## config.mk

```make
export PLATFORM = ihp-sg13g2
export DESIGN_NAME = fifo_burst_reader
export DESIGN_NICKNAME = d
export VERILOG_FILES = /design/src/rtl/fifo_burst_reader.sv
export SDC_FILE = /design/constraint.sdc
export NUM_CORES = 1
export LEC_CHECK = 0
export BUFFER_PORTS_ARGS = -buffer_cell sg13g2_buf_2
export CAP_MARGIN = 40
export CORE_MARGIN = 20
export CORE_UTILIZATION = 30
export DETAILED_ROUTE_END_ITERATION = 10
export PLACE_DENSITY = 0.56
export SYNTH_ARGS = -nofsm -noshare
export SYNTH_HDL_FRONTEND = slang
export SYNTH_SLANG_ARGS = --single-unit
```

## constraint.sdc

```tcl
create_clock -name clk -period 2.2 [get_ports clk]
set_clock_uncertainty 0.15 [all_clocks]
set_input_delay 0.22 -clock clk [delete_from_list [all_inputs] [get_ports clk]]
set_output_delay 0.22 -clock clk [all_outputs]
set_load 0.02 [all_outputs]
```

## src/rtl/fifo_burst_reader.sv

```systemverilog
// fifo_burst_reader
//
// Read-side consumer for the asynchronous FIFO, running entirely in the FIFO read
// clock domain. It waits until enough words are buffered (or a partial burst has
// waited TIMEOUT cycles), latches a burst length, then issues FIFO reads. The data
// returns one cycle after each read and goes into a 2-entry skid buffer. That data
// leaves as a valid/ready stream framed with start/end-of-burst markers.
//
// Ports:
//   clk        FIFO read clock
//   rst        synchronous active-high reset
//   empty      FIFO empty flag
//   rd_usedw   FIFO read-side occupancy
//   data_out   FIFO read data, valid the cycle after an accepted read
//   rd_en      FIFO read enable (combinational)
//   m_valid    output word valid
//   m_ready    downstream accept
//   m_data     output word
//   m_sop      first word of burst
//   m_eop      last word of burst
//   busy       high whenever a burst is in progress
//   burst_len  length of current/last burst
module fifo_burst_reader #(
    parameter int unsigned WIDTH     = 8,
    parameter int unsigned PTRWIDTH  = 4,
    parameter int unsigned MIN_BURST = 4,
    parameter int unsigned MAX_BURST = 16,
    parameter int unsigned TIMEOUT   = 15
) (
    input  logic                clk,
    input  logic                rst,
    input  logic                empty,
    input  logic [PTRWIDTH:0]   rd_usedw,
    input  logic [WIDTH-1:0]    data_out,
    output logic                rd_en,
    output logic                m_valid,
    input  logic                m_ready,
    output logic [WIDTH-1:0]    m_data,
    output logic                m_sop,
    output logic                m_eop,
    output logic                busy,
    output logic [PTRWIDTH:0]   burst_len
);

    localparam int unsigned CntW   = PTRWIDTH + 1;
    localparam int unsigned TimerW = $clog2(TIMEOUT + 2);

    localparam logic [CntW-1:0]   MinBurst   = CntW'(MIN_BURST);
    localparam logic [CntW-1:0]   MaxBurst   = CntW'(MAX_BURST);
    localparam logic [TimerW-1:0] TimeoutVal = TimerW'(TIMEOUT);

    typedef enum logic [1:0] {StIdle, StRead, StDrain} state_e;

    state_e              state_q, state_d;
    logic [TimerW-1:0]   timer_q, timer_d;
    logic [CntW-1:0]     remaining_q, remaining_d;
    logic [CntW-1:0]     burst_len_q, burst_len_d;
    logic [CntW-1:0]     cap_cnt_q, cap_cnt_d;
    logic                inflight_q;

    // 2-entry output buffer
    logic [WIDTH-1:0]    buf_data_q [2];
    logic                buf_sop_q  [2];
    logic                buf_eop_q  [2];
    logic                wr_ptr_q, rd_ptr_q;
    logic [1:0]          occ_q, occ_d;

    logic                start;
    logic [CntW-1:0]     start_len;
    logic [1:0]          occ_sum;
    logic                room;
    logic                push, pop;
    logic                push_sop, push_eop;

    assign push = inflight_q;
    assign pop  = m_valid && m_ready;

    // Words already committed downstream: buffered plus the one returning this cycle.
    assign occ_sum = occ_q + {1'b0, inflight_q};
    assign room    = (occ_sum < 2'd2) || ((occ_sum == 2'd2) && pop);

    assign start     = !empty && (rd_usedw != '0) &&
                       ((rd_usedw >= MinBurst) || (timer_q == TimeoutVal));
    assign start_len = (rd_usedw > MaxBurst) ? MaxBurst : rd_usedw;

    assign push_sop = (cap_cnt_q == '0);
    assign push_eop = ((cap_cnt_q + CntW'(1)) == burst_len_q);

    assign occ_d = occ_q + {1'b0, push} - {1'b0, pop};

    always_comb begin
        state_d     = state_q;
        timer_d     = timer_q;
        remaining_d = remaining_q;
        burst_len_d = burst_len_q;
        cap_cnt_d   = cap_cnt_q;
        rd_en       = 1'b0;

        if (push) begin
            cap_cnt_d = cap_cnt_q + CntW'(1);
        end

        case (state_q)
            StIdle: begin
                if (empty || (rd_usedw >= MinBurst)) begin
                    timer_d = '0;
                end else if (timer_q != TimeoutVal) begin
                    timer_d = timer_q + TimerW'(1);
                end
                if (start) begin
                    state_d     = StRead;
                    burst_len_d = start_len;
                    remaining_d = start_len;
                    cap_cnt_d   = '0;
                    timer_d     = '0;
                end
            end
            StRead: begin
                // A transient empty only pauses issue; the latched length stands.
                rd_en = (remaining_q != '0) && !empty && room;
                if (rd_en) begin
                    remaining_d = remaining_q - CntW'(1);
                    if (remaining_q == CntW'(1)) begin
                        state_d = StDrain;
                    end
                end
            end
            StDrain: begin
                if (pop && m_eop) begin
                    state_d = StIdle;
                end
            end
            default: state_d = StIdle;
        endcase
    end

    always_ff @(posedge clk) begin
        if (rst) begin
            state_q     <= StIdle;
            timer_q     <= '0;
            remaining_q <= '0;
            burst_len_q <= '0;
            cap_cnt_q   <= '0;
            inflight_q  <= 1'b0;
        end else begin
            state_q     <= state_d;
            timer_q     <= timer_d;
            remaining_q <= remaining_d;
            burst_len_q <= burst_len_d;
            cap_cnt_q   <= cap_cnt_d;
            inflight_q  <= rd_en;
        end
    end

    always_ff @(posedge clk) begin
        if (rst) begin
            buf_data_q[0] <= '0;
            buf_data_q[1] <= '0;
            buf_sop_q[0]  <= 1'b0;
            buf_sop_q[1]  <= 1'b0;
            buf_eop_q[0]  <= 1'b0;
            buf_eop_q[1]  <= 1'b0;
            wr_ptr_q      <= 1'b0;
            rd_ptr_q      <= 1'b0;
            occ_q         <= 2'd0;
        end else begin
            if (push) begin
                buf_data_q[wr_ptr_q] <= data_out;
                buf_sop_q[wr_ptr_q]  <= push_sop;
                buf_eop_q[wr_ptr_q]  <= push_eop;
                wr_ptr_q             <= ~wr_ptr_q;
            end
            if (pop) begin
                rd_ptr_q <= ~rd_ptr_q;
            end
            occ_q <= occ_d;
        end
    end

    assign m_valid   = (occ_q != 2'd0);
    assign m_data    = buf_data_q[rd_ptr_q];
    assign m_sop     = m_valid && buf_sop_q[rd_ptr_q];
    assign m_eop     = m_valid && buf_eop_q[rd_ptr_q];
    assign busy      = (state_q != StIdle);
    assign burst_len = burst_len_q;

endmodule

```

Yosys cells after proc, flatten, opt, wreduce, memory -nomap -nowiden --
Memories as Yosys holds them, arrays and structs flattened. A register that Yosys moved wholly into a read port is not among the register bits. Index checks and enable logic that the tools add are counted.
Cells by class: add/sub/neg operators 5, order comparisons 3, equality and inequality tests 11, muxes and demuxes 36, bitwise gates (word level) 2, reduce and logical (&&, ||, !) cells 28
Operators by type and width (count):
- 5-bit two-way mux | 9
- 1-bit two-way mux | 20
- 5-bit by 1-bit adder with 5-bit output (second input constant) | 2
- 5-bit case mux with 2 select lines | 1
- 5-bit nonzero test | 2
- 1-bit logical AND | 9
- 2-bit two-way mux | 4
- 8-bit two-way mux | 1
- 2-bit inequality test (second input constant) | 4
- 8-bit OR reduction | 1
- 2-bit case mux with 3 select lines | 1
- 2-bit nonzero test | 3
- 5-bit by 1-bit == test with 1-bit output (second input constant) | 1
- 5-bit by 4-bit == test with 1-bit output (second input constant) | 1
- 5-bit == test | 1
- 5-bit by 3-bit greater-or-equal comparator with 1-bit output (second input constant) | 1
- 5-bit greater-than comparator (second input constant) | 1
- 5-bit logical NOT | 1
- 5-bit by 4-bit inequality test with 1-bit output (second input constant) | 1
- 5-bit by 1-bit subtractor with 5-bit output (second input constant) | 1
- 2-bit == test (second input constant) | 2
- 2-bit AND reduction | 2
- 4-bit AND reduction | 1
- 1-bit logical OR | 3
- 10 further kinds | 12
Storage, ports and cells: bits in registers 27, memory bits (writable) 20, output and inout bits 18, word-level logic and storage cells 97, memories kept 3
Memories:
- buf_data_q | depth 2, width 8, rd ports 1, clocked after memory_dff 1, wr ports 2, RTL line 62 | logic [WIDTH-1:0] buf_data_q [2];
- buf_eop_q | depth 2, width 1, rd ports 1, clocked after memory_dff 1, wr ports 2, RTL line 64 | logic buf_eop_q [2];
- buf_sop_q | depth 2, width 1, rd ports 1, clocked after memory_dff 1, wr ports 2, RTL line 63 | logic buf_sop_q [2];

Longest topological paths before layout --
Gate-level depths: netlist of the first run.
depth in word-level cells 7, mapped depth 7, mapped depth without buffers 6

Worst setup path after synthesis of the first run --
No wires, ideal clock.
path type register -> register, start register remaining_q[1], end register remaining_q[2], arrival 0.930 ns, required time 1.924 ns, setup slack 0.994 ns, stages on the path, launching flop included 8, buffers on the path 1, clock period less this slack 1.206 ns, path through dfrbpq_1 -> nor4_1 -> nand2b_1 -> nand4_1 -> buf_8 -> inv_1 -> o21ai_1 -> a21oi_1
Between the ends: word-level cells in the longest chain between the ends 5, elaborated cells on any way between the ends 8
RTL lines:
- start: declaration | RTL line 56 | logic [CntW-1:0] remaining_q, remaining_d;
- start signal: assignment | RTL line 148 | remaining_q <= remaining_d;
- parallel branches: the longest is 5 deep, another holds 5-bit by 1-bit subtractor with 5-bit output
Several ways; the timed one is not identified. The select of a mux whose other input is x is not followed. A chain may end at the register's enable or synchronous reset.

Worst setup path in the final report of the first run --
start register timer_q[0], end register remaining_q[4]
Between the ends: word-level cells in the longest chain between the ends 5
RTL lines:
- start: declaration | RTL line 55 | logic [TimerW-1:0] timer_q, timer_d;
- start signal: assignment | RTL line 147 | timer_q <= timer_d;
- 5-bit by 4-bit == test with 1-bit output | RTL line 83 | ((rd_usedw >= MinBurst) || (timer_q == TimeoutVal));
- 1-bit logical OR | RTL line 83
- 1-bit logical AND | RTL line 82 | assign start = !empty && (rd_usedw != '0) &&
- 2-bit inequality test (no line)
- 3-bit AND reduction (no line)
No other way between the ends.

==> summary.md, run 1 <==
| Metric | Value |
|---|---|
| Status | `finished, final reports clean` |
| Most frequent cells in the layout | `nand2_1, dfrbpq_1, tiehi, a21oi_1, buf_2` |
| FILL cells | `about 1000` |
| First-pass GRT wire length | `13.6 mm` |
| WL Metal3 | `about 3.7 mm` |
| R2r worst-path depth | `6` |
| GRT Resource Usage Total | `under 10%` |
| Pwr Density | `311 nW/µm²` |
| Detailed-placement wirelength estimate | `about 6.5 mm` |
| Share of layout cells above drive strength 1 | `11.7%` |
| Normalized max-slew margin | `86.6%` |
| Reg2reg start | `timer_q[0]` |
| Slew Limit Fails | `0` |
| WL Metal2 | `4.57 mm` |
| Min Tclk post-route | `between 1.5 and 2 ns` |
| Seq/Total Area, Yosys | `50.6%` |
| Most common cell after layout, fill and taps aside | `nand2_1` |
| Register Area | `2350 µm²` |
| PortBufs | `34` |
| Clk sinks | `48` |
| RSZ-0062 raised after global routing | `false` |
| Pre-antenna DRT Iters | `4` |
| DR DRC count | `0` |
| Worst-margin pin slew | `around 0.34 ns` |
| Syn Inst Count | `around 290` |
| Row cnt | `32` |
| WL Metal4 | `between 70 and 80 µm` |
| Largest net degree at the start of global routing | `9` |
| Flop pwr share | `around 70%` |
| Clk pwr share | `20.0%` |
| Core box area | `~15000 µm²` |
| WHS Endpoint | `buf_data_q[1][4]` |
| Crit share post-route | `about 71%` |
| Synth Cell Area | `4650 µm²` |
| CP Class | `register to register` |
| N_diodes | `0` |
| Final ANT Viol Nets | `0` |
| Tap Cells | `0` |
| Ys Warns | `1` |
| Internal cell power | `1.41 mW` |
| Arrival @ worst endpoint | `around 1.5 ns` |
| Worst R2R Setup Slack | `between 0.6 and 0.7 ns` |
| Total grt overflow | `0` |
| I/O Pins | `35` |
| Routability cong. | `around 0.48` |
| Worst slack at placement | `a little under 0.7 ns` |
| Final Hold Fails | `0` |
| Drt initial violations | `roughly 120` |
| Vias in the first global route | `roughly 2.3k` |
| Worst Min Path Start | `data_out[4]` |
| Wire per inst | `roughly 22 µm` |
| Net switching power | `286 µW` |
| Reg2reg end | `remaining_q[4]` |
| Syn_area_per_cell | `16.1 µm²` |
| Worst-path clk slew | `0.05 ns` |
| Chip Height | `roughly 160 µm` |
| Area of the multi-input gates | `2110 µm²` |
| MaxCap Viol Count | `0` |
| Vias | `about 2.1k` |
| H-Tree Depth | `3` |
| Worst min path class | `input port to register` |
| Nets@finish | `403` |
| Fmax | `about 640 MHz` |
| Initial Util | `a little under a third` |
| Worst-Skew Late Latency | `0.24 ns` |
| Vias per cell | `5.52` |
| Combinational power share | `8.1%` |
| CP Launch Point | `timer_q[0]` |
| Clock Path Buffers | `2` |
| CTS tree | `done` |
| Min setup slack post-route | `0.645 ns` |
| # Post-CTS Setup Buffers | `0` |
| Die width | `~160 µm` |
| Die footprint | `approximately 27000 µm²` |
| Leakage Power | `around 600 nW` |
| Area growth, synth to finish | `17.5%` |
| Initial antenna violation count | `0` |
| CTS buffer count | `9` |
| Pins over their fanout limit | `0` |
| Crit path required time | `~2.2 ns` |
| Total Routed Length | `approximately 8.3 mm` |
| Peak VDD IR | `roughly 3 mV` |
| Setup violators final | `0` |
| Number of synthesized register bits | `48` |
| CTS Root Cell | `buf_4` |
| CP Launch Type | `register` |
| Sw Ratio | `around 17%` |
| Hold path cells | `3` |
| Unique cell type count in the Yosys netlist | `29` |
| Setup TNS | `0 ns` |
| Critical path endpoint category | `register` |
| Worst Path Max Fanout | `7` |
## metal layers
metal / up-vias / GRT usage, % / part of all wire, %
Metal1: 1166 / - / -
Metal2: 937 / 11.0 / 55
Metal3: 16 / 7.14 / 44
Metal4: 0 / 0 / 0.88
Metal5: - / 0 / 0
## state kept, by name (all words and copies together) (netlist names), named ones only
register and flops:
buf_data_q 16, burst_len 5, cap_cnt_q 5, remaining_q 5
timer_q 5, buf_eop_q 2, buf_sop_q 2, occ_q 2
state_q 2, inflight_q 1, rd_ptr_q 1, wr_ptr_q 1
## through the flow
step / power, mW / area, µm² / hold slack [ns] / utilization (%) / instances
finish: 1.70 / 5460 / 0.0160 / 36.4 / 384
global route: 1.76 / 5460 / 0.000311 / 36.4 / 384
CTS: 1.71 / 5410 / 0.00116 / 36.1 / 381
detailed placement: 1.37 / 5260 / 0.134 / 35.1 / 371
global placement: 1.37 / 5260 / 0.135 / 35.1 / 371
floorplan: 1.32 / 4990 / 0.118 / - / 336
## cell usage after synthesis
library cell | instances | share of area [%]
nand2_1 | 50 | 7.8
dfrbpq_1 | 48 | 51
a21oi_1 | 41 | 8.0
nor2_1 | 21 | 3.3
nor2b_1 | 14 | 2.7
nand2b_1 | 12 | 2.3
buf_1 | 10 | 1.6
mux2_1 | 10 | 3.9
nor3_1 | 10 | 2.0
o21ai_1 | 10 | 2.0
xor2_1 | 9 | 2.8
inv_1 | 8 | 0.94
nand3_1 | 7 | 1.4
nand4_1 | 7 | 1.6
a221oi_1 | 5 | 1.6
xnor2_1 | 5 | 1.6
nand3b_1 | 3 | 0.82
nor4_1 | 3 | 0.70
a22oi_1 | 2 | 0.47
and2_1 | 2 | 0.39
and3_1 | 2 | 0.55
buf_8 | 2 | 1.0
or3_1 | 2 | 0.55
a21o_1 | 1 | 0.27
a21oi_2 | 1 | 0.31
buf_4 | 1 | 0.31
nand2_2 | 1 | 0.23
or2_1 | 1 | 0.20
tiehi | 1 | 0.16
## worst max-delay path, cell delays in order (launching register included)
cell and delay (ns):
dfrbpq_1 0.23, nand4_1 0.21, or3_1 0.21, a21o_1 0.20, buf_1 0.16, a221oi_1 0.18
nand2b_1 0.10
## final cells by class
| cell class | count | share of cell area [%] |
|---|---|---|
| inverters | 8 | 0.798 |
| clock buffers | 9 | 2.39 |
| multi-input cells | 219 | 38.7 |
| flip-flops and latches | 48 | 43.1 |
| repair buffers | 52 | 8.71 |
| tie cells | 48 | 6.38 |
## power by group through the flow
stage	clock (mW)	sequential (mW)	combinational, mW
2_1_floorplan	0	1.23	0.0912
6_report	0.340	1.22	0.137
5_1_grt	0.386	1.22	0.155
4_1_cts	0.353	1.22	0.134
3_5_place_dp	0	1.24	0.133
3_3_place_gp	0	1.24	0.132
## cell families after synthesis
group	Yosys count	share of synthesized area (%)
AND/OR/NAND/NOR	135	24.6
AO/OA/AOI/OAI	60	12.6
flip-flops	48	50.6
buffers and inverters	21	3.83
XOR/XNOR	14	4.37
multiplexers	10	3.90
other	1	0.156
## how the worst max path moves through the flow
stage                          end  slack (ns)
floorplan           remaining_q[2]        0.99
global placement    remaining_q[3]        0.73
detailed placement  remaining_q[4]        0.68
CTS                 remaining_q[4]        0.65
global route        remaining_q[4]        0.55
finish              remaining_q[4]        0.65
## timing repair
item                                   CTS  global route
gates resized for setup                  0             0
endpoints found under the hold margin    1             3
hold buffers                             1             3
No activity file was read; power rests on OpenSTA's default activity.
==> run 2: changes to the inputs <==
==> constraint.sdc (replaced) <==
create_clock -name clk -period 1.55 [get_ports clk]
set_clock_uncertainty 0.15 [all_clocks]
set_input_delay 0.155 -clock clk [delete_from_list [all_inputs] [get_ports clk]]
set_output_delay 0.155 -clock clk [all_outputs]
set_load 0.02 [all_outputs]
==> run 2 against run 1 <==
Final area up 2.5%. Flip-flop and latch count unchanged. Global-route usage about the same. Largest power group unchanged. Final cell count up 2.9%. Clock-buffer cell count unchanged. Non-clock buffer count up 11.
==> summary.md, run 2 (synthesis results as in run 1) <==
| Metric | Value |
|---|---|
| Worst slack at placement | `0.156 ns (-0.520 ns)` |
| WL Metal2 | `4.66 mm (+2.0%)` |
| Die width | `164 µm (unchanged)` |
| Tap Cells | `0 (unchanged)` |
| Reg with most FFs | `buf_data_q` |
| Pre-antenna DRT Iters | `4 (unchanged)` |
| Vias | `2145 (+1.2%)` |
| Initial Util | `31.0% (unchanged)` |
| N_diodes | `0 (unchanged)` |
| Final Hold Fails | `0 (unchanged)` |
| Most common cell after layout, fill and taps aside | `nand2_1` |
| Final ANT Viol Nets | `0 (unchanged)` |
| Normalized max-slew margin | `85.4% (-1.1 points)` |
| Worst path cell trace | `dlygate4sd3_1, buf_2, nor3_1, a21o_1, buf_1, nand2_2, nor2_1` |
| Worst-margin pin slew | `0.365 ns (+0.0286 ns)` |
| Flop pwr share | `71.3% (-0.6 points)` |
| Pins over their fanout limit | `0 (unchanged)` |
| Routability cong. | `0.485 (+0.12%)` |
| Area growth, synth to finish | `20.4%` |
| Min setup slack post-route | `0.0924 ns (-0.553 ns)` |
| Worst R2R Setup Slack | `0.13 ns (-0.52 ns)` |
| Worst-path clk slew | `0.05 ns (about the same)` |
| CTS tree | `done` |
| CTS resizes | `0 (unchanged)` |
| H-Tree Depth | `3 (unchanged)` |
| Nets@finish | `414 (+2.7%)` |
| Internal cell power | `2.01 mW (+43%)` |
| Row cnt | `32 (unchanged)` |
| Min Tclk post-route | `about 1.5 ns` |
| Slew Limit Fails | `0 (unchanged)` |
| CP Class | `input port to register` |
| Leakage Power | `595 nW (-1.9%)` |
| Critical path endpoint category | `register` |
| Drt initial violations | `101 (-17%)` |
| Detailed-placement wirelength estimate | `6.63 mm (+2.0%)` |
| FILL cells | `1013 (+1.9%)` |
| First-pass GRT wire length | `13.5 mm (-0.69%)` |
| Fin util | `37.4% (+0.91 points)` |
| Total grt overflow | `0 (unchanged)` |
| Worst Path Max Fanout | `7 (unchanged)` |
| Vias in the first global route | `2245 (-0.71%)` |
| CTS buffer count | `9 (unchanged)` |
| WL Metal4 | `42 µm (-42%)` |
| Net switching power | `412 µW (+44%)` |
| Worst-Skew Late Latency | `0.23 ns (about the same)` |
| Vias per cell | `5.43 (-1.6%)` |
| Largest net degree at the start of global routing | `9 (unchanged)` |
| CTS Root Cell | `buf_4` |
| WL Metal3 | `3.82 mm (+4.1%)` |
| Core box area | `15000 µm² (unchanged)` |
| PortBufs | `34 (unchanged)` |
| Arrival @ worst endpoint | `1.41 ns (-0.11 ns)` |
| Die footprint | `27000 µm² (unchanged)` |
| Crit path required time | `1.51 ns (-0.66 ns)` |
| CP Launch Type | `input port` |
| Clock Path Buffers | `2 (unchanged)` |
| Status | `finished, final reports clean` |
| Wire per inst | `21.6 µm (-0.32%)` |
| MaxCap Viol Count | `0 (unchanged)` |
| Total Routed Length | `8.53 mm (+2.5%)` |
| Setup violators final | `0 (unchanged)` |
| Clk pwr share | `20.1% (about the same)` |
| Peak VDD IR | `5.74 mV (+87%)` |
| DR DRC count | `0 (unchanged)` |
| Setup TNS | `0 ns (unchanged)` |
| CP max stage delay | `0.36 ns (+0.13 ns)` |
| Max reg flops | `16 (unchanged)` |
| Fmax | `686 MHz` |
| Most frequent cells in the layout | `nand2_1, dfrbpq_1, tiehi, a21oi_1, buf_2` |
| RSZ-0062 raised after global routing | `false` |
| Share of layout cells above drive strength 1 | `11.6% (-0.073 points)` |
| GRT Resource Usage Total | `4.44% (+0.019 points)` |
| Initial antenna violation count | `0 (unchanged)` |
| Sw Ratio | `17.0% (+0.16 points)` |
| Clk sinks | `48 (unchanged)` |
| Pwr Density | `433 nW/µm² (+39%)` |
| Crit share post-route | `a little over nine tenths` |
| CP max-delay cell | `dlygate4sd3_1` |
| I/O Pins | `35 (unchanged)` |
| Chip Height | `164 µm (unchanged)` |
| Worst min path class | `input port to register` |
| Combinational power share | `8.6% (+0.5 points)` |
run 2: cell types whose count changed in the layout (fill, tap and decap cells not counted):
cell,previous run,this run
dlygate4sd3_1,4,10
buf_1,14,18
buf_2,34,35
run 2: worst max-delay path, delay by kind of cell:
family	cells	cell delay (ns)
AOI/OAI and AO/OA	1	0.23
buffers and inverters	3	0.67
and+or+nand+nor	3	0.36
run 2: repair_timing:
item,CTS,global route
setup buffers,1,0
hold buffers,10,0
endpoints found under the hold margin,17,0
setup endpoints to repair,1,0
run 2: power groups by stage:
| stage | logic (mW) | clock network [mW] | registers, mW |
|---|---|---|---|
| floorplan | 0.129 | 0 | 1.75 |
| global placement | 0.189 | 0 | 1.75 |
| detailed placement | 0.193 | 0 | 1.75 |
| CTS | 0.209 | 0.511 | 1.73 |
| global route | 0.232 | 0.548 | 1.73 |
| finish | 0.208 | 0.487 | 1.73 |
run 2: worst paths after layout:
kind               startpoint           end  depth (start not counted)
setup / recovery  rd_usedw[4]  cap_cnt_q[3]                          7
hold / removal        m_ready    state_q[1]                          4
setup reg to reg   timer_q[0]  cap_cnt_q[3]                          6
hold reg to reg    timer_q[4]    timer_q[4]                          2
run 2: per-stage QoR:
step                      instance area (µm²)  hold slack (ns)  cells  total power [mW]
after floorplan                          4990            0.111    336              1.88
after global placement                   5290            0.132    375              1.94
after detailed placement                 5290            0.134    375              1.95
after CTS                                5600           0.0304    395              2.45
after global routing                     5600           0.0295    395              2.51
final                                    5600           0.0391    395              2.43
run 2: layout make-up:
cell class	instances	area (µm²)	share of cell area, %
inverters	8	43.5	0.778
flip-flops and latches	48	2350	42.0
multi-input cells	219	2110	37.7
tie cells	48	348	6.23
repair buffers	63	611	10.9
clock buffers	9	131	2.33
run 2: per-layer routing:
layer | share of wire (%) | global-route usage (%) | vias to the layer above
Metal3 | 45 | 7.25 | 14
Metal2 | 55 | 10.9 | 938
Metal1 | - | - | 1193
Metal5 | 0 | 0 | -
Metal4 | 0.49 | 0 | 0
